This design was run with a modified .lib file in place of the original IHP SG13G2 PDK's. Gate delays, capacitances and power were changed (see the excerpt below), so these are not the results of the original IHP SG13G2. The PDK's .lef, .gds and wire RC files are unchanged.

==> src/rtl/alm_mac_pkg.sv <==
// Shared definitions for the ALM 2-bit MAC dot-product datapath.
// The sequencer state encoding and the MAC geometry live here.
package alm_mac_pkg;

  localparam int MAC_OP_W        = 2;
  localparam int MAC_RES_W       = 8;
  localparam int MAC_LAT_DEFAULT = 1;

  typedef enum logic [2:0] {
    IDLE,
    CLEAR,
    ISSUE,
    DRAIN,
    DONE
  } seq_state_e;

endpackage

==> src/rtl/alm_mac_dot_sequencer_if.sv <==
// Operand-in / result-out handshake bundle of the dot-product sequencer.
// The master is the operand buffer and result consumer; the slave is the sequencer.
interface alm_mac_dot_sequencer_if
  import alm_mac_pkg::*;
#(
  parameter int VEC_LEN = 4,
  parameter int OP_W    = MAC_OP_W,
  parameter int RES_W   = MAC_RES_W
);

  logic                    in_valid;
  logic                    in_ready;
  logic [OP_W*VEC_LEN-1:0] in_a;
  logic [OP_W*VEC_LEN-1:0] in_b;
  logic                    out_valid;
  logic                    out_ready;
  logic [RES_W-1:0]        out_result;

  modport master (
    output in_valid, in_a, in_b, out_ready,
    input  in_ready, out_valid, out_result
  );

  modport slave (
    input  in_valid, in_a, in_b, out_ready,
    output in_ready, out_valid, out_result
  );

endinterface

==> src/rtl/alm_mac_dot_sequencer.sv <==
// Feeds one packed vector pair into the 2-bit ALM MAC element by element and
// returns the accumulated dot product once the MAC pipeline has settled.
//
// state | meaning
// IDLE  | ready for a new vector pair
// CLEAR | one-cycle synchronous clear of the MAC accumulator
// ISSUE | one element pair per cycle with acc_en high, element 0 first
// DRAIN | wait MAC_LAT cycles, capture mac_result at the end of the last one
// DONE  | hold the result until the consumer takes it
module alm_mac_dot_sequencer
  import alm_mac_pkg::*;
#(
  parameter int VEC_LEN = 4,
  parameter int OP_W    = MAC_OP_W,
  parameter int RES_W   = MAC_RES_W,
  parameter int MAC_LAT = MAC_LAT_DEFAULT
) (
  input  logic                   clk,
  input  logic                   reset_n,
  alm_mac_dot_sequencer_if.slave s_if,
  output logic                   busy,
  output logic                   mac_reset,
  output logic                   mac_acc_en,
  output logic [OP_W-1:0]        mac_a,
  output logic [OP_W-1:0]        mac_b,
  input  logic [RES_W-1:0]       mac_result
);

  localparam int IDX_W = (VEC_LEN > 1) ? $clog2(VEC_LEN) : 1;
  localparam int LAT_W = (MAC_LAT > 1) ? $clog2(MAC_LAT) : 1;
  localparam logic [IDX_W-1:0] LAST_IDX = IDX_W'(VEC_LEN - 1);
  localparam logic [LAT_W-1:0] LAT_INIT = LAT_W'(MAC_LAT - 1);

  seq_state_e              r_state;
  seq_state_e              w_state_nxt;
  logic [IDX_W-1:0]        r_idx;
  logic [LAT_W-1:0]        r_lat_cnt;
  logic [OP_W*VEC_LEN-1:0] r_a;
  logic [OP_W*VEC_LEN-1:0] r_b;
  logic [RES_W-1:0]        r_result;
  logic                    w_issue;
  logic                    w_last;

  assign w_issue = (r_state == ISSUE);
  assign w_last  = (r_idx == LAST_IDX);

  always_ff @(posedge clk or negedge reset_n) begin
    if (!reset_n) begin
      r_state <= IDLE;
    end else begin
      r_state <= w_state_nxt;
    end
  end

  always_comb begin
    w_state_nxt = r_state;
    case (r_state)
      IDLE:    if (s_if.in_valid) w_state_nxt = CLEAR;
      CLEAR:   w_state_nxt = ISSUE;
      ISSUE:   if (w_last) w_state_nxt = DRAIN;
      DRAIN:   if (r_lat_cnt == '0) w_state_nxt = DONE;
      DONE:    if (s_if.out_ready) w_state_nxt = IDLE;
      default: w_state_nxt = IDLE;
    endcase
  end

  // Operands shift down one element per ISSUE cycle so the MAC always sees the LSB slot.
  always_ff @(posedge clk or negedge reset_n) begin
    if (!reset_n) begin
      r_idx     <= '0;
      r_lat_cnt <= '0;
      r_a       <= '0;
      r_b       <= '0;
      r_result  <= '0;
    end else begin
      case (r_state)
        IDLE: begin
          if (s_if.in_valid) begin
            r_a <= s_if.in_a;
            r_b <= s_if.in_b;
          end
        end
        CLEAR: begin
          r_idx <= '0;
        end
        ISSUE: begin
          r_a <= r_a >> OP_W;
          r_b <= r_b >> OP_W;
          if (w_last) begin
            r_idx     <= '0;
            r_lat_cnt <= LAT_INIT;
          end else begin
            r_idx <= r_idx + IDX_W'(1);
          end
        end
        DRAIN: begin
          if (r_lat_cnt == '0) begin
            r_result <= mac_result;
          end else begin
            r_lat_cnt <= r_lat_cnt - LAT_W'(1);
          end
        end
        default: ;
      endcase
    end
  end

  assign s_if.in_ready   = (r_state == IDLE);
  assign s_if.out_valid  = (r_state == DONE);
  assign s_if.out_result = r_result;
  assign busy            = (r_state != IDLE);
  assign mac_reset       = (r_state == CLEAR);
  assign mac_acc_en      = w_issue;
  assign mac_a           = w_issue ? r_a[OP_W-1:0] : '0;
  assign mac_b           = w_issue ? r_b[OP_W-1:0] : '0;

endmodule

==> src/flat_wrapper.sv <==
// flat-port wrapper written by rule: the top's interface ports become plain ports
module alm_mac_dot_sequencer_flat import alm_mac_pkg::*;
#(
  parameter int VEC_LEN = 4,
  parameter int OP_W    = MAC_OP_W,
  parameter int RES_W   = MAC_RES_W,
  parameter int MAC_LAT = MAC_LAT_DEFAULT
)
  (clk, reset_n, busy, mac_reset, mac_acc_en, mac_a, mac_b, mac_result, s_if_in_valid, s_if_in_a, s_if_in_b, s_if_out_ready, s_if_in_ready, s_if_out_valid, s_if_out_result);
  alm_mac_dot_sequencer_if #(.VEC_LEN(VEC_LEN), .OP_W(OP_W), .RES_W(RES_W)) s_if_i ();
  input  logic clk;
  input  logic reset_n;
  output logic busy;
  output logic mac_reset;
  output logic mac_acc_en;
  output logic [OP_W-1:0] mac_a;
  output logic [OP_W-1:0] mac_b;
  input  logic [RES_W-1:0] mac_result;
  input wire logic [$bits(s_if_i.in_valid)-1:0] s_if_in_valid;
  input wire logic [$bits(s_if_i.in_a)-1:0] s_if_in_a;
  input wire logic [$bits(s_if_i.in_b)-1:0] s_if_in_b;
  input wire logic [$bits(s_if_i.out_ready)-1:0] s_if_out_ready;
  output wire logic [$bits(s_if_i.in_ready)-1:0] s_if_in_ready;
  output wire logic [$bits(s_if_i.out_valid)-1:0] s_if_out_valid;
  output wire logic [$bits(s_if_i.out_result)-1:0] s_if_out_result;
  assign s_if_i.in_valid = s_if_in_valid;
  assign s_if_i.in_a = s_if_in_a;
  assign s_if_i.in_b = s_if_in_b;
  assign s_if_i.out_ready = s_if_out_ready;
  assign s_if_in_ready = s_if_i.in_ready;
  assign s_if_out_valid = s_if_i.out_valid;
  assign s_if_out_result = s_if_i.out_result;
  alm_mac_dot_sequencer #(.VEC_LEN(VEC_LEN), .OP_W(OP_W), .RES_W(RES_W), .MAC_LAT(MAC_LAT)) u_core (.clk(clk), .reset_n(reset_n), .s_if(s_if_i), .busy(busy), .mac_reset(mac_reset), .mac_acc_en(mac_acc_en), .mac_a(mac_a), .mac_b(mac_b), .mac_result(mac_result));
endmodule
==> config.mk <==
export PLATFORM = ihp-sg13g2
export DESIGN_NAME = alm_mac_dot_sequencer_flat
export DESIGN_NICKNAME = d
export VERILOG_FILES = /design/src/rtl/alm_mac_pkg.sv /design/src/rtl/alm_mac_dot_sequencer_if.sv /design/src/rtl/alm_mac_dot_sequencer.sv /design/src/flat_wrapper.sv
export SDC_FILE = /design/constraint.sdc
export NUM_CORES = 1
export LEC_CHECK = 0
export BUFFER_PORTS_ARGS = -buffer_cell sg13g2_buf_2
export CAP_MARGIN = 5
export CORE_MARGIN = 20
export CORE_UTILIZATION = 55
export CTS_BUF_LIST = sg13g2_buf_16
export DETAILED_ROUTE_END_ITERATION = 8
export GPL_TIMING_DRIVEN = 0
export LIB_FILES = /design/modified/sg13g2_stdcell_typ_1p20V_25C.lib
export PLACE_DENSITY = 0.83
export SLEW_MARGIN = 20
export SYNTH_ARGS = -nofsm -noshare
export SYNTH_HDL_FRONTEND = slang
export SYNTH_SLANG_ARGS = --single-unit
export TNS_END_PERCENT = 1
==> constraint.sdc <==
create_clock -name clk -period 2.3 [get_ports clk]
set_input_delay 0.46 -clock clk [delete_from_list [all_inputs] [get_ports clk]]
set_output_delay 0.46 -clock clk [all_outputs]
set_load 0.05 [all_outputs]
==> ihp-sg13g2_excerpts/config.mk <==
# From ihp-sg13g2/config.mk (excerpt)
# A value set with ?= is a default, which the design's own settings replace.
export DONT_USE_CELLS += \
sg13g2_lgcp_1 \
sg13g2_sighold \
sg13g2_slgcp_1 \
sg13g2_dfrbp_2
export CORE_MARGIN ?= 17.5
export PLACE_DENSITY ?= 0.65
export MIN_ROUTING_LAYER    ?= Metal2
export MAX_ROUTING_LAYER    ?= Metal5
==> ihp-sg13g2_excerpts/tech.lef <==
# From ihp-sg13g2/lef/sg13g2_tech.lef (excerpt)
LAYER Metal1
  TYPE ROUTING ;
  DIRECTION HORIZONTAL ;
  PITCH 0.42 ;
  WIDTH 0.16 ;
END Metal1
LAYER Metal2
  TYPE ROUTING ;
  DIRECTION VERTICAL ;
  PITCH 0.48 ;
  WIDTH 0.20 ;
END Metal2
LAYER Metal3
  TYPE ROUTING ;
  DIRECTION HORIZONTAL ;
  PITCH 0.42 ;
  WIDTH 0.20 ;
END Metal3
LAYER Metal4
  TYPE ROUTING ;
  DIRECTION VERTICAL ;
  PITCH 0.48 ;
  WIDTH 0.20 ;
END Metal4
LAYER Metal5
  TYPE ROUTING ;
  DIRECTION HORIZONTAL ;
  PITCH 0.42 ;
  WIDTH 0.20 ;
END Metal5
# From ihp-sg13g2/lef/sg13g2_stdcell.lef (excerpt)
SITE CoreSite
  CLASS CORE ;
  SIZE 0.48 BY 3.78 ;
END CoreSite
==> ihp-sg13g2_excerpts/setRC.tcl <==
# From ihp-sg13g2/setRC.tcl (excerpt)
# Resistance in kohm and capacitance in pF, per um of wire. Final timing uses extracted values instead.
set_layer_rc -layer Metal2 -resistance 2.53519E-03 -capacitance 1.69121E-04
set_layer_rc -layer Metal3 -resistance 1.54329E-03 -capacitance 1.82832E-04
set_layer_rc -layer Metal4 -resistance 6.31424E-04 -capacitance 1.66454E-04
set_layer_rc -layer Metal5 -resistance 6.84051E-04 -capacitance 8.57431E-05
set_wire_rc -signal -resistance 2.07259E-03 -capacitance 1.73072E-04
set_wire_rc -clock -resistance 2.48603E-03 -capacitance 1.44812E-04
==> ihp-sg13g2_excerpts/modified/cells.lib <==
/* modified .lib (not the original values) */
/* Excerpt of the modified library that the flow read. Cells: for some kinds of gate, the type with
   the most instances after synthesis (run 1). Some cells of the worst setup path after layout (run
   1) are included. Some of that path's arcs have their delay table, with only the index points near
   the path's slews and loads. The other tables are samples, cut to their first index points.
   Everything else is left out. */
/* /design/modified/sg13g2_stdcell_typ_1p20V_25C.lib (modified) */
library (sg13g2_stdcell_typ_1p20V_25C) {
  delay_model : table_lookup;
  capacitive_load_unit (1,pf);
  leakage_power_unit : "1pW";
  time_unit : "1ns";
  voltage_unit : "1V";
  nom_voltage : 1.2;
  power_lut_template (POWER_7x7ds1) {
    variable_1 : input_transition_time;
    variable_2 : total_output_net_capacitance;
  }
  lu_table_template (TIMING_DELAY_7x7ds1) {
    variable_1 : input_net_transition;
    variable_2 : total_output_net_capacitance;
  }
  power_lut_template (passive_POWER_7x1ds1) {
    variable_1 : input_transition_time;
  }
  cell (sg13g2_a221oi_1) {
    area : 14.5152;
    cell_leakage_power : 249.412;
    pin (Y) {
      direction : "output";
      function : "!((A1*A2)+(B1*B2)+C1)";
      max_capacitance : 0.3;
      timing () {
        related_pin : "A1";
        timing_sense : negative_unate;
        timing_type : combinational;
        cell_rise (TIMING_DELAY_7x7ds1) {
          index_1 ("0.0186, 0.0966");
          index_2 ("0.001, 0.0234, 0.039");
          values ( \
            "0.10145, 0.291982, 0.422675", \
            "0.12838, 0.32091, 0.451927" \
          );
        }
      }
    }
    pin (A1) {
      direction : "input";
      capacitance : 0.00350053;
      rise_capacitance : 0.00347067;
      fall_capacitance : 0.00353038;
    }
    pin (A2) {
      direction : "input";
      capacitance : 0.00354291;
      rise_capacitance : 0.0035999;
      fall_capacitance : 0.00348594;
    }
    pin (B1) {
      direction : "input";
      capacitance : 0.00345095;
      rise_capacitance : 0.00344113;
      fall_capacitance : 0.00346076;
    }
    pin (B2) {
      direction : "input";
      capacitance : 0.0035643;
      rise_capacitance : 0.00364059;
      fall_capacitance : 0.00348801;
    }
    pin (C1) {
      direction : "input";
      capacitance : 0.00336996;
      rise_capacitance : 0.00346138;
      fall_capacitance : 0.00327855;
    }
  }
  cell (sg13g2_and2_1) {
    area : 9.072;
    cell_leakage_power : 268.34;
    pin (X) {
      direction : "output";
      function : "(A*B)";
      max_capacitance : 0.3;
      timing () {
        related_pin : "B";
        timing_sense : positive_unate;
        timing_type : combinational;
        cell_rise (TIMING_DELAY_7x7ds1) {
          index_1 ("0.174, 0.3294");
          index_2 ("0.001, 0.0234");
          values ( \
            "0.158489, 0.24986", \
            "0.197711, 0.292337" \
          );
        }
      }
    }
    pin (A) {
      direction : "input";
      capacitance : 0.00310192;
      rise_capacitance : 0.00310413;
      fall_capacitance : 0.0030997;
    }
    pin (B) {
      direction : "input";
      capacitance : 0.00309407;
      rise_capacitance : 0.00315919;
      fall_capacitance : 0.00302894;
    }
  }
  cell (sg13g2_buf_2) {
    area : 9.072;
    pin (X) {
      direction : "output";
      function : "A";
      max_capacitance : 0.6;
      timing () {
        related_pin : "A";
        timing_sense : positive_unate;
        timing_type : combinational;
        cell_rise (TIMING_DELAY_7x7ds1) {
          index_1 ("0.0186, 0.0966");
          index_2 ("0.0468, 0.078");
          values ( \
            "0.165325, 0.222657", \
            "0.215787, 0.273056" \
          );
        }
      }
    }
    pin (A) {
      direction : "input";
      capacitance : 0.00254068;
      rise_capacitance : 0.00258311;
      fall_capacitance : 0.00249825;
    }
  }
  cell (sg13g2_buf_8) {
    area : 23.5872;
    cell_leakage_power : 1350.75;
    pin (X) {
      direction : "output";
      function : "A";
      max_capacitance : 2.4;
      timing () {
        related_pin : "A";
        timing_sense : positive_unate;
        timing_type : combinational;
        cell_rise (TIMING_DELAY_7x7ds1) {
          index_1 ("0.0186, 0.0966, 0.174");
          index_2 ("0.001, 0.1872, 0.312");
          values ( \
            "0.0731902, 0.168611, 0.226077", \
            "0.122719, 0.21968, 0.276951", \
            "0.154942, 0.254475, 0.311623" \
          );
        }
        cell_fall (TIMING_DELAY_7x7ds1) {
          index_1 ("0.0186, 0.0966, 0.174");
          index_2 ("0.001, 0.1872, 0.312");
          values ( \
            "0.0825834, 0.168445, 0.215236", \
            "0.131259, 0.218706, 0.265575", \
            "0.163667, 0.253949, 0.300838" \
          );
        }
      }
      internal_power () {
        related_pin : "A";
        rise_power (POWER_7x7ds1) {
          index_1 ("0.0186, 0.0966, 0.174");
          index_2 ("0.001, 0.1872, 0.312");
          values ( \
            "0.0180839, 0.0201522, 0.0202568", \
            "0.0177277, 0.0191589, 0.0196537", \
            "0.0179503, 0.0188593, 0.0189723" \
          );
        }
      }
    }
    pin (A) {
      direction : "input";
      capacitance : 0.00830881;
      rise_capacitance : 0.00844758;
      fall_capacitance : 0.00817004;
    }
  }
  cell (sg13g2_dfrbpq_1) {
    area : 48.9888;
    cell_leakage_power : 765.774;
    pin (Q) {
      direction : "output";
      function : "IQ";
      max_capacitance : 0.3;
      timing () {
        related_pin : "CLK";
        timing_sense : non_unate;
        timing_type : rising_edge;
        cell_fall (TIMING_DELAY_7x7ds1) {
          index_1 ("0.0186, 0.0966");
          index_2 ("0.0234, 0.039");
          values ( \
            "0.244668, 0.285165", \
            "0.288818, 0.329476" \
          );
        }
      }
    }
    pin (CLK) {
      direction : "input";
      capacitance : 0.00376676;
      rise_capacitance : 0.00403832;
      fall_capacitance : 0.00344995;
      internal_power () {
        rise_power (passive_POWER_7x1ds1) {
          index_1 ("0.0186, 0.0966, 0.174");
          values ( \
            "0.00706995, 0.00682272, 0.00683962" \
          );
        }
      }
    }
    pin (D) {
      direction : "input";
      capacitance : 0.00193068;
      rise_capacitance : 0.00191696;
      fall_capacitance : 0.00194442;
    }
    pin (RESET_B) {
      direction : "input";
      capacitance : 0.00691786;
      rise_capacitance : 0.00693136;
      fall_capacitance : 0.0069066;
    }
    ff (IQ,IQN) {
      clear : "RESET_B'";
      clocked_on : "CLK";
      next_state : "D";
    }
  }
  cell (sg13g2_inv_1) {
    area : 5.4432;
    cell_leakage_power : 88.8345;
    pin (Y) {
      direction : "output";
      function : "!(A)";
      max_capacitance : 0.3;
      timing () {
        related_pin : "A";
        timing_sense : negative_unate;
        timing_type : combinational;
        cell_rise (TIMING_DELAY_7x7ds1) {
          index_1 ("0.0186, 0.0966");
          index_2 ("0.001, 0.0234");
          values ( \
            "0.0170687, 0.0704644", \
            "0.0330617, 0.105725" \
          );
        }
      }
    }
    pin (A) {
      direction : "input";
      capacitance : 0.00286745;
      rise_capacitance : 0.0029192;
      fall_capacitance : 0.00281571;
    }
  }
  cell (sg13g2_mux2_1) {
    area : 18.144;
    cell_leakage_power : 305.46;
    pin (X) {
      direction : "output";
      function : "(!S*A0)+(S*A1)";
      max_capacitance : 0.3;
      timing () {
        related_pin : "A0";
        timing_sense : positive_unate;
        timing_type : combinational;
        cell_rise (TIMING_DELAY_7x7ds1) {
          index_1 ("0.0186, 0.0966");
          index_2 ("0.001, 0.0234");
          values ( \
            "0.0824283, 0.156109", \
            "0.119481, 0.193509" \
          );
        }
      }
    }
    pin (A0) {
      direction : "input";
      capacitance : 0.00258591;
      rise_capacitance : 0.0026254;
      fall_capacitance : 0.00254641;
    }
    pin (A1) {
      direction : "input";
      capacitance : 0.00268269;
      rise_capacitance : 0.00272202;
      fall_capacitance : 0.00264336;
    }
    pin (S) {
      direction : "input";
      capacitance : 0.00469679;
      rise_capacitance : 0.00473983;
      fall_capacitance : 0.00465375;
    }
  }
  cell (sg13g2_nand2b_1) {
    area : 9.072;
    cell_leakage_power : 303.538;
    pin (Y) {
      direction : "output";
      function : "!(!A_N*B)";
      max_capacitance : 0.3;
      timing () {
        related_pin : "A_N";
        timing_sense : positive_unate;
        timing_type : combinational;
        cell_rise (TIMING_DELAY_7x7ds1) {
          index_1 ("0.0186, 0.0966");
          index_2 ("0.001, 0.0234");
          values ( \
            "0.0744886, 0.168115", \
            "0.122181, 0.216624" \
          );
        }
      }
    }
    pin (A_N) {
      direction : "input";
      capacitance : 0.00251124;
      rise_capacitance : 0.00254475;
      fall_capacitance : 0.00247773;
    }
    pin (B) {
      direction : "input";
      capacitance : 0.00338841;
      rise_capacitance : 0.00352096;
      fall_capacitance : 0.00325588;
    }
  }
  cell (sg13g2_nor2_1) {
    area : 7.2576;
    cell_leakage_power : 111.117;
    pin (Y) {
      direction : "output";
      function : "!(A+B)";
      max_capacitance : 0.3;
    }
    pin (A) {
      direction : "input";
      capacitance : 0.00319271;
      rise_capacitance : 0.00316279;
      fall_capacitance : 0.00322264;
    }
    pin (B) {
      direction : "input";
      capacitance : 0.00306501;
      rise_capacitance : 0.00314241;
      fall_capacitance : 0.00298761;
    }
  }
  cell (sg13g2_nor2_2) {
    area : 10.8864;
    pin (Y) {
      direction : "output";
      function : "!(A+B)";
      max_capacitance : 0.3;
      timing () {
        related_pin : "B";
        timing_sense : negative_unate;
        timing_type : combinational;
        cell_rise (TIMING_DELAY_7x7ds1) {
          index_1 ("0.0186, 0.0966, 0.174");
          index_2 ("0.001, 0.0234, 0.039");
          values ( \
            "0.0267124, 0.0854128, 0.124678", \
            "0.044363, 0.114588, 0.154735", \
            "0.0534456, 0.138987, 0.182686" \
          );
        }
      }
    }
    pin (A) {
      direction : "input";
      capacitance : 0.00609349;
      rise_capacitance : 0.00604548;
      fall_capacitance : 0.00614149;
    }
    pin (B) {
      direction : "input";
      capacitance : 0.00588454;
      rise_capacitance : 0.00603868;
      fall_capacitance : 0.00573039;
    }
  }
  cell (sg13g2_o21ai_1) {
    area : 9.072;
    cell_leakage_power : 192.493;
    pin (Y) {
      direction : "output";
      function : "!((A1+A2)*B1)";
      max_capacitance : 0.3;
      timing () {
        related_pin : "A1";
        timing_sense : negative_unate;
        timing_type : combinational;
        cell_rise (TIMING_DELAY_7x7ds1) {
          index_1 ("0.0186, 0.0966, 0.174");
          index_2 ("0.001, 0.0234, 0.039");
          values ( \
            "0.0568153, 0.190083, 0.281336", \
            "0.0810461, 0.217627, 0.309121", \
            "0.0968014, 0.2412, 0.333029" \
          );
        }
      }
      internal_power () {
        related_pin : "B1";
        rise_power (POWER_7x7ds1) {
          index_1 ("0.0186, 0.0966, 0.174");
          index_2 ("0.001, 0.0234");
          values ( \
            "0.0012083, 0.00157471", \
            "0.00109887, 0.00140631", \
            "0.00120466, 0.00130311" \
          );
        }
      }
    }
    pin (A1) {
      direction : "input";
      capacitance : 0.00404586;
      rise_capacitance : 0.00415702;
      fall_capacitance : 0.0039347;
    }
    pin (A2) {
      direction : "input";
      capacitance : 0.00400872;
      rise_capacitance : 0.00423305;
      fall_capacitance : 0.00378439;
    }
    pin (B1) {
      direction : "input";
      capacitance : 0.00385156;
      rise_capacitance : 0.00395954;
      fall_capacitance : 0.00374357;
    }
  }
  cell (sg13g2_or2_1) {
    area : 9.072;
    cell_leakage_power : 195.321;
    pin (X) {
      direction : "output";
      function : "(A+B)";
      max_capacitance : 0.3;
      timing () {
        related_pin : "B";
        timing_sense : positive_unate;
        timing_type : combinational;
        cell_fall (TIMING_DELAY_7x7ds1) {
          index_1 ("0.0966, 0.174");
          index_2 ("0.001, 0.0234");
          values ( \
            "0.121516, 0.18913", \
            "0.144864, 0.214038" \
          );
        }
      }
    }
    pin (A) {
      direction : "input";
      capacitance : 0.00251812;
      rise_capacitance : 0.00250849;
      fall_capacitance : 0.00252775;
    }
    pin (B) {
      direction : "input";
      capacitance : 0.00234306;
      rise_capacitance : 0.00239594;
      fall_capacitance : 0.00229018;
    }
  }
  cell (sg13g2_xnor2_1) {
    area : 14.5152;
    cell_leakage_power : 253.197;
    pin (Y) {
      direction : "output";
      function : "!(A^B)";
      max_capacitance : 0.3;
      timing () {
        related_pin : "A";
        timing_sense : non_unate;
        timing_type : combinational;
        cell_rise (TIMING_DELAY_7x7ds1) {
          index_1 ("0.0186, 0.0966, 0.174");
          index_2 ("0.001, 0.0234");
          values ( \
            "0.0761545, 0.260981", \
            "0.114713, 0.306016", \
            "0.138666, 0.344914" \
          );
        }
      }
    }
    pin (A) {
      direction : "input";
      capacitance : 0.0069148;
      rise_capacitance : 0.00695563;
      fall_capacitance : 0.00687398;
    }
    pin (B) {
      direction : "input";
      capacitance : 0.00625862;
      rise_capacitance : 0.00628482;
      fall_capacitance : 0.00623242;
    }
  }
}
Results with the modified .lib:
# Word-level counts from Yosys, hierarchy flattened

Index checks and enable logic that the tools add are counted.

Register bits after elaboration: 30
Input bits: 28

$add $sub $neg: 2
Equality and inequality tests: 9
Mux-type cells: 16
Bitwise operators: 1
Reductions and logical operators: 9

Operators with widths:

| operator                                            | number |
|---|---|
| case mux 8 bit (2 select lines)                     | 2 |
| two-way mux 8 bit                                   | 2 |
| case mux 3 bit (5 select lines)                     | 1 |
| two-way mux 3 bit                                   | 4 |
| != test 2 bit, second input constant                | 4 |
| equality test 3 x 2 -> 1 bit, second input constant | 2 |
| two-way mux 2 bit                                   | 3 |
| AND reduction 2 bit                                 | 3 |
| nonzero test 2 bit                                  | 3 |
| case mux 2 bit (2 select lines)                     | 1 |
| AND reduction 4 bit                                 | 1 |
| equality test 3 x 1 -> 1 bit, second input constant | 1 |
| equality test 3 bit, second input constant          | 1 |
| zero test 3 bit                                     | 1 |
| nonzero test 3 bit                                  | 1 |
| adder 2 x 1 -> 2 bit, second input constant         | 1 |
| equality test 2 bit, second input constant          | 1 |
| two-way mux 1 bit                                   | 2 |
| case mux 1 bit (2 select lines)                     | 1 |
| NOT 1 bit                                           | 1 |
| subtractor 1 bit, second input constant             | 1 |

# Longest topological paths before layout

Gate-level depths: netlist (run 1).

Depth after elaboration: 3
Depth in mapped cells: 5
Gate-level depth less buffers: 3

# Worst setup path before layout (run 1)

No wires, ideal clock.

Path type: register to output
From: register u_core.r_state[2]
To: output port busy
Arrival time: 1.170 ns
Required time: 1.840 ns
Path slack: 0.670 ns
Cell stages (with the launch flop): 6
Buffers on the path: 2
Cells stage by stage: dfrbpq_1 or2_1 buf_8 buf_4 nor2_1 inv_1

Cells in the longest elaborated chain, start to end: 1

Ends and longest elaborated chain:

| what                     | RTL line                     | source |
|---|---|---|
| start: declaration       | alm_mac_dot_sequencer.sv:34  | `seq_state_e r_state;` |
| start signal: assignment | alm_mac_dot_sequencer.sv:51  | `r_state <= w_state_nxt;` |
| nonzero test 3 bit       | alm_mac_dot_sequencer.sv:111 | `assign busy = (r_state != IDLE);` |
| end: declaration         | flat_wrapper.sv:13           | `output logic busy;` |

Every way passes these cells.

# Final worst setup path (run 1)

From: register u_core.r_state[2]
To: output port mac_a[1]

Cells in the longest elaborated chain, start to end: 2

Ends and longest elaborated chain:

| what                         | RTL line                     | source |
|---|---|---|
| equality test 3 x 2 -> 1 bit | alm_mac_dot_sequencer.sv:44  | `assign w_issue = (r_state == ISSUE);` |
| two-way mux 2 bit            | alm_mac_dot_sequencer.sv:114 | `assign mac_a = w_issue ? r_a[OP_W-1:0] : '0;` |
| end: declaration             | flat_wrapper.sv:16           | `output logic [OP_W-1:0] mac_a;` |

Every way passes these cells.

# The excerpt's cells in the synthesized netlist (run 1)

Instances and area:

| cell type        | number | area (um^2) |
|---|---|---|
| dfrbpq_1         | 29     | 1420.7 |
| o21ai_1          | 21     | 190.5 |
| nor2_1           | 13     | 94.3 |
| inv_1            | 12     | 65.3 |
| nand2b_1         | 11     | 99.8 |
| or2_1            | 11     | 99.8 |
| a221oi_1         | 10     | 145.2 |
| mux2_1           | 8      | 145.2 |
| and2_1           | 8      | 72.6 |
| buf_8            | 7      | 165.1 |
| buf_2            | 3      | 27.2 |
| xnor2_1          | 1      | 14.5 |
| nor2_2           | 1      | 10.9 |
| other types (10) | 31     | 300.9 |
| all cells        | 166    | 2852.0 |

# Cell delays on the worst setup path of the routed design (run 1)

Extracted parasitics: loads include the wires, and delays are computed at the effective capacitance, not at the whole load.

Path type: register to output
Launch clock arrival: 0.2128 ns

Arc by arc:

| cell type | pins   | transitions | input wire delay (ns) | input slew (ns) | load capacitance (pF) | arc delay (ns) |
|---|---|---|---|---|---|---|
| dfrbpq_1  | CLK->Q | rise->fall  | 0.0000                | 0.0277          | 0.0346                | 0.2786 |
| or2_1     | B->X   | fall->fall  | 0.0002                | 0.1304          | 0.0098                | 0.1586 |
| buf_8     | A->X   | fall->fall  | 0.0001                | 0.0499          | 0.0491                | 0.1243 |
| nor2_2    | B->Y   | fall->rise  | 0.0001                | 0.0438          | 0.0231                | 0.0937 |
| buf_8     | A->X   | rise->rise  | 0.0002                | 0.0979          | 0.0149                | 0.1305 |
| buf_1     | A->X   | rise->rise  | 0.0001                | 0.0322          | 0.0487                | 0.2512 |
| and2_1    | B->X   | rise->rise  | 0.0002                | 0.2659          | 0.0037                | 0.1929 |
| buf_2     | A->X   | rise->rise  | 0.0000                | 0.0450          | 0.0532                | 0.1936 |

Arrival time: 1.6381 ns
Required time: 1.8400 ns
Path slack: 0.2019 ns

Results with the modified .lib:
==> results of run 1 <==
[routing by layer]
metal,part of all wire,GRT usage,vias up
Metal3,0.38,0.103,69
Metal5,0,0,-
Metal2,0.56,0.224,716
Metal4,0.061,0.00156,0
Metal1,-,-,739
[worst min-delay path, delay by kind of cell (launching register included)]
family	cells	cell delay, ns
AO/OA/AOI/OAI	1	0.06
buffers and inverters	1	0.04
flip-flops	1	0.22
[synth_stat cells, types with 4 or more instances]
cell,n
o21ai_1,21
a22oi_1,7
nand2_1,6
a21oi_1,4
dfrbpq_1,29
inv_1,12
a221oi_1,10
and2_1,8
nand2b_1,11
nor2_1,13
nor2b_1,4
buf_8,7
or2_1,11
mux2_1,8
[sequential cells by signal (all words and copies together), names as in the netlist]
name and count:
u_core.r_a 8, u_core.r_b 8, u_core.r_idx 2, u_core.r_state 3, u_core.s_if.out_result 8
[per-stage QoR]
step,std cells,area (um^2),total power [mW],hold slack [ns]
floorplan,166,2850,1.49,0.300
global placement,209,3240,1.69,0.313
detailed placement,226,3370,1.77,0.325
CTS,238,3790,2.29,0.346
global route,238,3790,2.42,0.369
finish,238,3790,2.28,0.348
[kinds of logic after synthesis]
family	after synthesis
AND/OR/NAND/NOR	61
AO/OA/AOI/OAI	42
flip-flops	29
buffers and inverters	25
multiplexers	8
XOR/XNOR	1
[final cells by class]
class                   count  area share
plain buffers              13      0.0603
clock buffers               9       0.108
clock inverters             3     0.00431
inverters                  12      0.0172
multi-input cells         112       0.300
flip-flops and latches     29       0.375
repair buffers             60       0.135
[worst max path at each step]
stage / startpoint / end / slack (ns) / depth (start not counted)
after floorplan: u_core.r_state[2]$_DFFE_PN0P_ / busy / 0.67 / 5
after global placement: u_core.r_state[2]$_DFFE_PN0P_ / mac_a[1] / 0.77 / 6
after detailed placement: u_core.r_state[2]$_DFFE_PN0P_ / mac_a[1] / 0.43 / 7
after CTS: u_core.r_state[2]$_DFFE_PN0P_ / mac_a[1] / 0.19 / 7
after global routing: u_core.r_state[2]$_DFFE_PN0P_ / mac_a[1] / 0.10 / 7
final: u_core.r_state[2]$_DFFE_PN0P_ / mac_a[1] / 0.20 / 7
[power groups by stage]
stage,Combinational (mW),Sequential (mW),Clock (mW)
5_1_grt,1.12,0.788,0.514
3_5_place_dp,1.00,0.770,0
3_3_place_gp,0.934,0.758,0
6_report,1.02,0.769,0.489
2_1_floorplan,0.631,0.855,0
4_1_cts,1.03,0.768,0.496
==> metrics, run 1 <==
worst reg-to-reg setup slack 0.75 ns; initial antenna violation count 0; Comb power frac 0.449; GP Congestion 0.515; Startpoint Class flop; core box area 4870 um^2; Yosys Warn Count 1; Starting DRT DRC Count 82; # Post-CTS Setup Buffers 0; share of cells above drive strength 1 0.273; Root Buffer Master buf_16; worst setup path category flop to output pin; FF+latch area 1420 um^2; status completed; hold path depth 2; final setup TNS 0 ns; Min-Delay Path Class flop to flop; top post-synthesis cells by area dfrbpq_1, o21ai_1, buf_8, a221oi_1, mux2_1; Post-CTS Resized 0; worst hold endpoint u_core.r_b[4]$_DFFE_PN0P_; routed wl Metal4 401 um; number of port buffers 43; chip width 112 um; Worst path top cell family by delay buffers and inverters; P_int around 1.2 mW; slowest CP cell dfrbpq_1; HPWL after DPL 4880 um; simple-gate area share of the yosys netlist 0.186; hold buffers post-CTS 0; VDD IR max 4.24 mV; min-delay src u_core.r_b[6]$_DFFE_PN0P_; First-pass DRT Iterations 4; period utilization 0.912; maximum number of pins on one net before global-route repair 9; Post-route DRC 0; crit-path most repeated cell buf_8; footprint of the multi-input gates 1140 um^2; FF+latch count, synth 29; CP Capture Type output pin; Worst Path Buf+Inv 4; Net Sw Frac 0.472; sequential share of power 0.337; area grow syn2layout 32.9%; Clock Latency Late Sink 0.21 ns; xor/xnor share of the synthesized area 0.00509; CTS tree built; Fin. Hold Viols 0; Rows 18; grt total ovfl 0; TritonCTS Sinks 29; skew final roughly 0.0020 ns; syn_area_per_cell 17.2 um^2; setup slack after layout 0.202 ns; Psw 1.08 mW; TAP cells 0; Max stage delay on crit path 0.28 ns; syn_nets around 190; commonest non-fill, non-tap cell in the layout buf_2; Worst Path Required 1.84 ns; Routed WL 6590 um; CTS H-tree lvls 3; worst r2r dst u_core.r_b[1]$_DFFE_PN0P_; IO Pins 45; crit-path cells or2_1 > buf_8 > nor2_2 > buf_8 > buf_1 > and2_1 > buf_2; R2R Path Start u_core.r_state[0]$_DFFE_PN0P_; area leader, netlist dfrbpq_1; post-layout util 0.779; remaining antenna violation count after routing 0; final setup fails 0; unrepaired setup endpoints after global routing false; Crit Path Max Fanout 8; Filler cells 197; GRT Overall Usage 0.0779; die area 12500 um^2; pwr/cell area 602 nW/um^2; Clk pin slew, worst setup/hold paths ~0.030 ns; average wire per standard cell 27.7 um; first-pass GRT wire length 10400 um; synthesized instance count 166; Metal3 wire length 2510 um; Final nets 265; # diodes 0; f_max 477 MHz; reg2reg path depth 7; Setup WS pre-CTS 0.430 ns; vias roughly 1500; CTS buffer count 9; number of global-route vias before repair 1533; WP data arrival 1.64 ns; max-fanout violation count 0; mux cell area share after synthesis 0.0509; clock network power share 0.214; sequential share of the synthesized area 0.498; Metal2 Wirelength about 3700 um; main combinational cell family by area after synthesis simple AND/OR/NAND/NOR gates; LEAKAGE approximately 170 nW; commonest cells after routing, fill and taps aside buf_2, dfrbpq_1, o21ai_1; Max transition margin 0.841; top_reg_cell synth dfrbpq_1; Die Ht 112 um; maxcap violations 0; CTS max path bufs 2; Worst Tran Pin Value 0.399 ns; initial core utilization 0.586; Netlist Area Pre-Place 2850 um^2; Compound-Gate Fraction of Synth Area 0.157; Synth top area share 0.498; Synth cell types 23; vias per cell 6.40; Final Max Tran Viols 0; Final min period 2.10 ns
(Power assumes the default switching activity.)
==> run 2: changes to the inputs <==
BUFFER_PORTS_ARGS = not set   (was -buffer_cell sg13g2_buf_2)
DONT_BUFFER_PORTS = 1   (was not set)
PLACE_DENSITY = 0.73   (was 0.83)
SKIP_LAST_GASP = 1   (was not set)
Results with the modified .lib:
==> run 2 against run 1 <==
Sequential share of layout area is 4.7 points higher; utilization is 8.7 points lower; hold slack worse by 0.022 ns; fmax is 1.4% lower; critical path depth is 2 lower.
==> metrics, run 2 (synthesis gave the netlist of run 1 again) <==
status completed; CTS max path bufs 2; HPWL after DPL 4250 um; worst reg-to-reg setup slack 0.82 ns; WP data arrival 1.67 ns; die area 12500 um^2; crit-path most repeated cell buf_1; Clk pin slew, worst setup/hold paths 0.03 ns; Fin. Hold Viols 0; hold path depth 2; f_max 470 MHz; LEAKAGE 197 nW; period utilization 0.925; P_int 1.16 mW; R2R Path Start u_core.r_state[0]$_DFFE_PN0P_; VDD IR max 5.08 mV; Min-Delay Path Class flop to flop; pwr/cell area 645 nW/um^2; chip width 112 um; Startpoint Class flop; first-pass GRT wire length 8740 um; Crit Path Max Fanout 8; # Post-CTS Setup Buffers 0; Psw slightly above 1 mW; worst hold endpoint u_core.r_b[2]$_DFFE_PN0P_; Max stage delay on crit path 0.51 ns; Root Buffer Master buf_16; number of global-route vias before repair roughly 1300; crit-path cells buf_8 > buf_1 > buf_2 > buf_1 > nor3_1; GRT Overall Usage 0.0658; remaining antenna violation count after routing 0; IO Pins 45; clock network power share 0.223; First-pass DRT Iterations 4; Rows 18; TritonCTS Sinks 29; Worst Tran Pin Value 0.576 ns; initial antenna violation count 0; commonest non-fill, non-tap cell in the layout dfrbpq_1; hold buffers post-CTS 0; initial core utilization 0.586; CP Capture Type output pin; Starting DRT DRC Count 83; grt total ovfl 0; Final Max Tran Viols 0; Die Ht 112 um; final setup fails 0; Post-CTS Resized 0; unrepaired setup endpoints after global routing false; min-delay src u_core.r_b[2]$_DFFE_PN0P_; CTS tree built; TAP cells 0; worst setup path category flop to output pin; share of cells above drive strength 1 0.121; Final min period 2.13 ns; Net Sw Frac 0.466; average wire per standard cell 29.7 um; Worst Path Required 1.84 ns; CTS H-tree lvls 3; final setup TNS 0 ns; skew final 0.00546 ns; area grow syn2layout 18.1%; commonest cells after routing, fill and taps aside dfrbpq_1, o21ai_1, inv_1; Routed WL around 5600 um; number of port buffers 0; Max transition margin 0.770; slowest CP cell nor3_1; Clock Latency Late Sink 0.22 ns; reg2reg path depth 7; vias per cell approximately 6.6; maximum number of pins on one net before global-route repair 30; max-fanout violation count 0; Comb power frac 0.366; setup slack after layout 0.172 ns; worst r2r dst u_core.r_a[6]$_DFFE_PN0P_; # diodes 0; CTS buffer count 9; Setup WS pre-CTS 0.271 ns; vias 1255; sequential share of power 0.411; maxcap violations 0; core box area 4870 um^2; GP Congestion about 0.55; Final nets 217; Post-route DRC 0
[run 2: critical path, delay by kind of cell, from the launching register on]
| family | cells | cell delay (ns) |
|---|---|---|
| DFF | 1 | 0.22 |
| and+or+nand+nor | 1 | 0.51 |
| buffers and inverters | 4 | 0.72 |
[run 2: worst max-delay path by stage]
| stage | start | end | slack, ns | cells past startpoint |
|---|---|---|---|---|
| global placement | u_core.r_state[2]$_DFFE_PN0P_ | busy | 0.55 | 5 |
| global route | u_core.r_state[1]$_DFFE_PN0P_ | s_if_out_valid | 0.08 | 5 |
| finish | u_core.r_state[1]$_DFFE_PN0P_ | s_if_out_valid | 0.17 | 5 |
| floorplan | u_core.r_state[2]$_DFFE_PN0P_ | busy | 0.67 | 5 |
| CTS | u_core.r_state[1]$_DFFE_PN0P_ | busy | 0.02 | 6 |
| detailed placement | u_core.r_state[1]$_DFFE_PN0P_ | busy | 0.27 | 6 |
[run 2: layer usage]
metal	up-vias	track usage	wire (um)
Metal1	642	-	-
Metal2	574	0.164	2840
Metal3	39	0.106	2590
Metal4	0	0	200
Metal5	-	0	0
[run 2: through the flow]
stage / util / total power [mW] / instances / area [um^2] / hold slack, ns
finish: 0.692 / 2.17 / 190 / 3370 / 0.326
global route: 0.692 / 2.30 / 190 / 3370 / 0.341
CTS: 0.691 / 2.18 / 190 / 3360 / 0.327
detailed placement: 0.604 / 1.68 / 178 / 2940 / 0.318
global placement: 0.586 / 1.62 / 166 / 2850 / 0.315
floorplan: - / 1.49 / 166 / 2850 / 0.300
[run 2: area by class of cell]
cell class / instances / area (um^2)
fill: 213 / 1500
timing repair buffer: 12 / 87.1
clock buffer: 9 / 408
sequential: 29 / 1420
clock inverter: 3 / 16.3
multi-input combinational: 112 / 1140
inverter: 12 / 65.3
buffer: 13 / 229
[run 2: power groups by stage]
stage / combinational, mW / sequential (mW) / clock, mW
5_1_grt: 0.873 / 0.919 / 0.509
4_1_cts: 0.793 / 0.899 / 0.491
6_report: 0.795 / 0.894 / 0.484
3_3_place_gp: 0.737 / 0.888 / 0
3_5_place_dp: 0.788 / 0.896 / 0
2_1_floorplan: 0.631 / 0.855 / 0
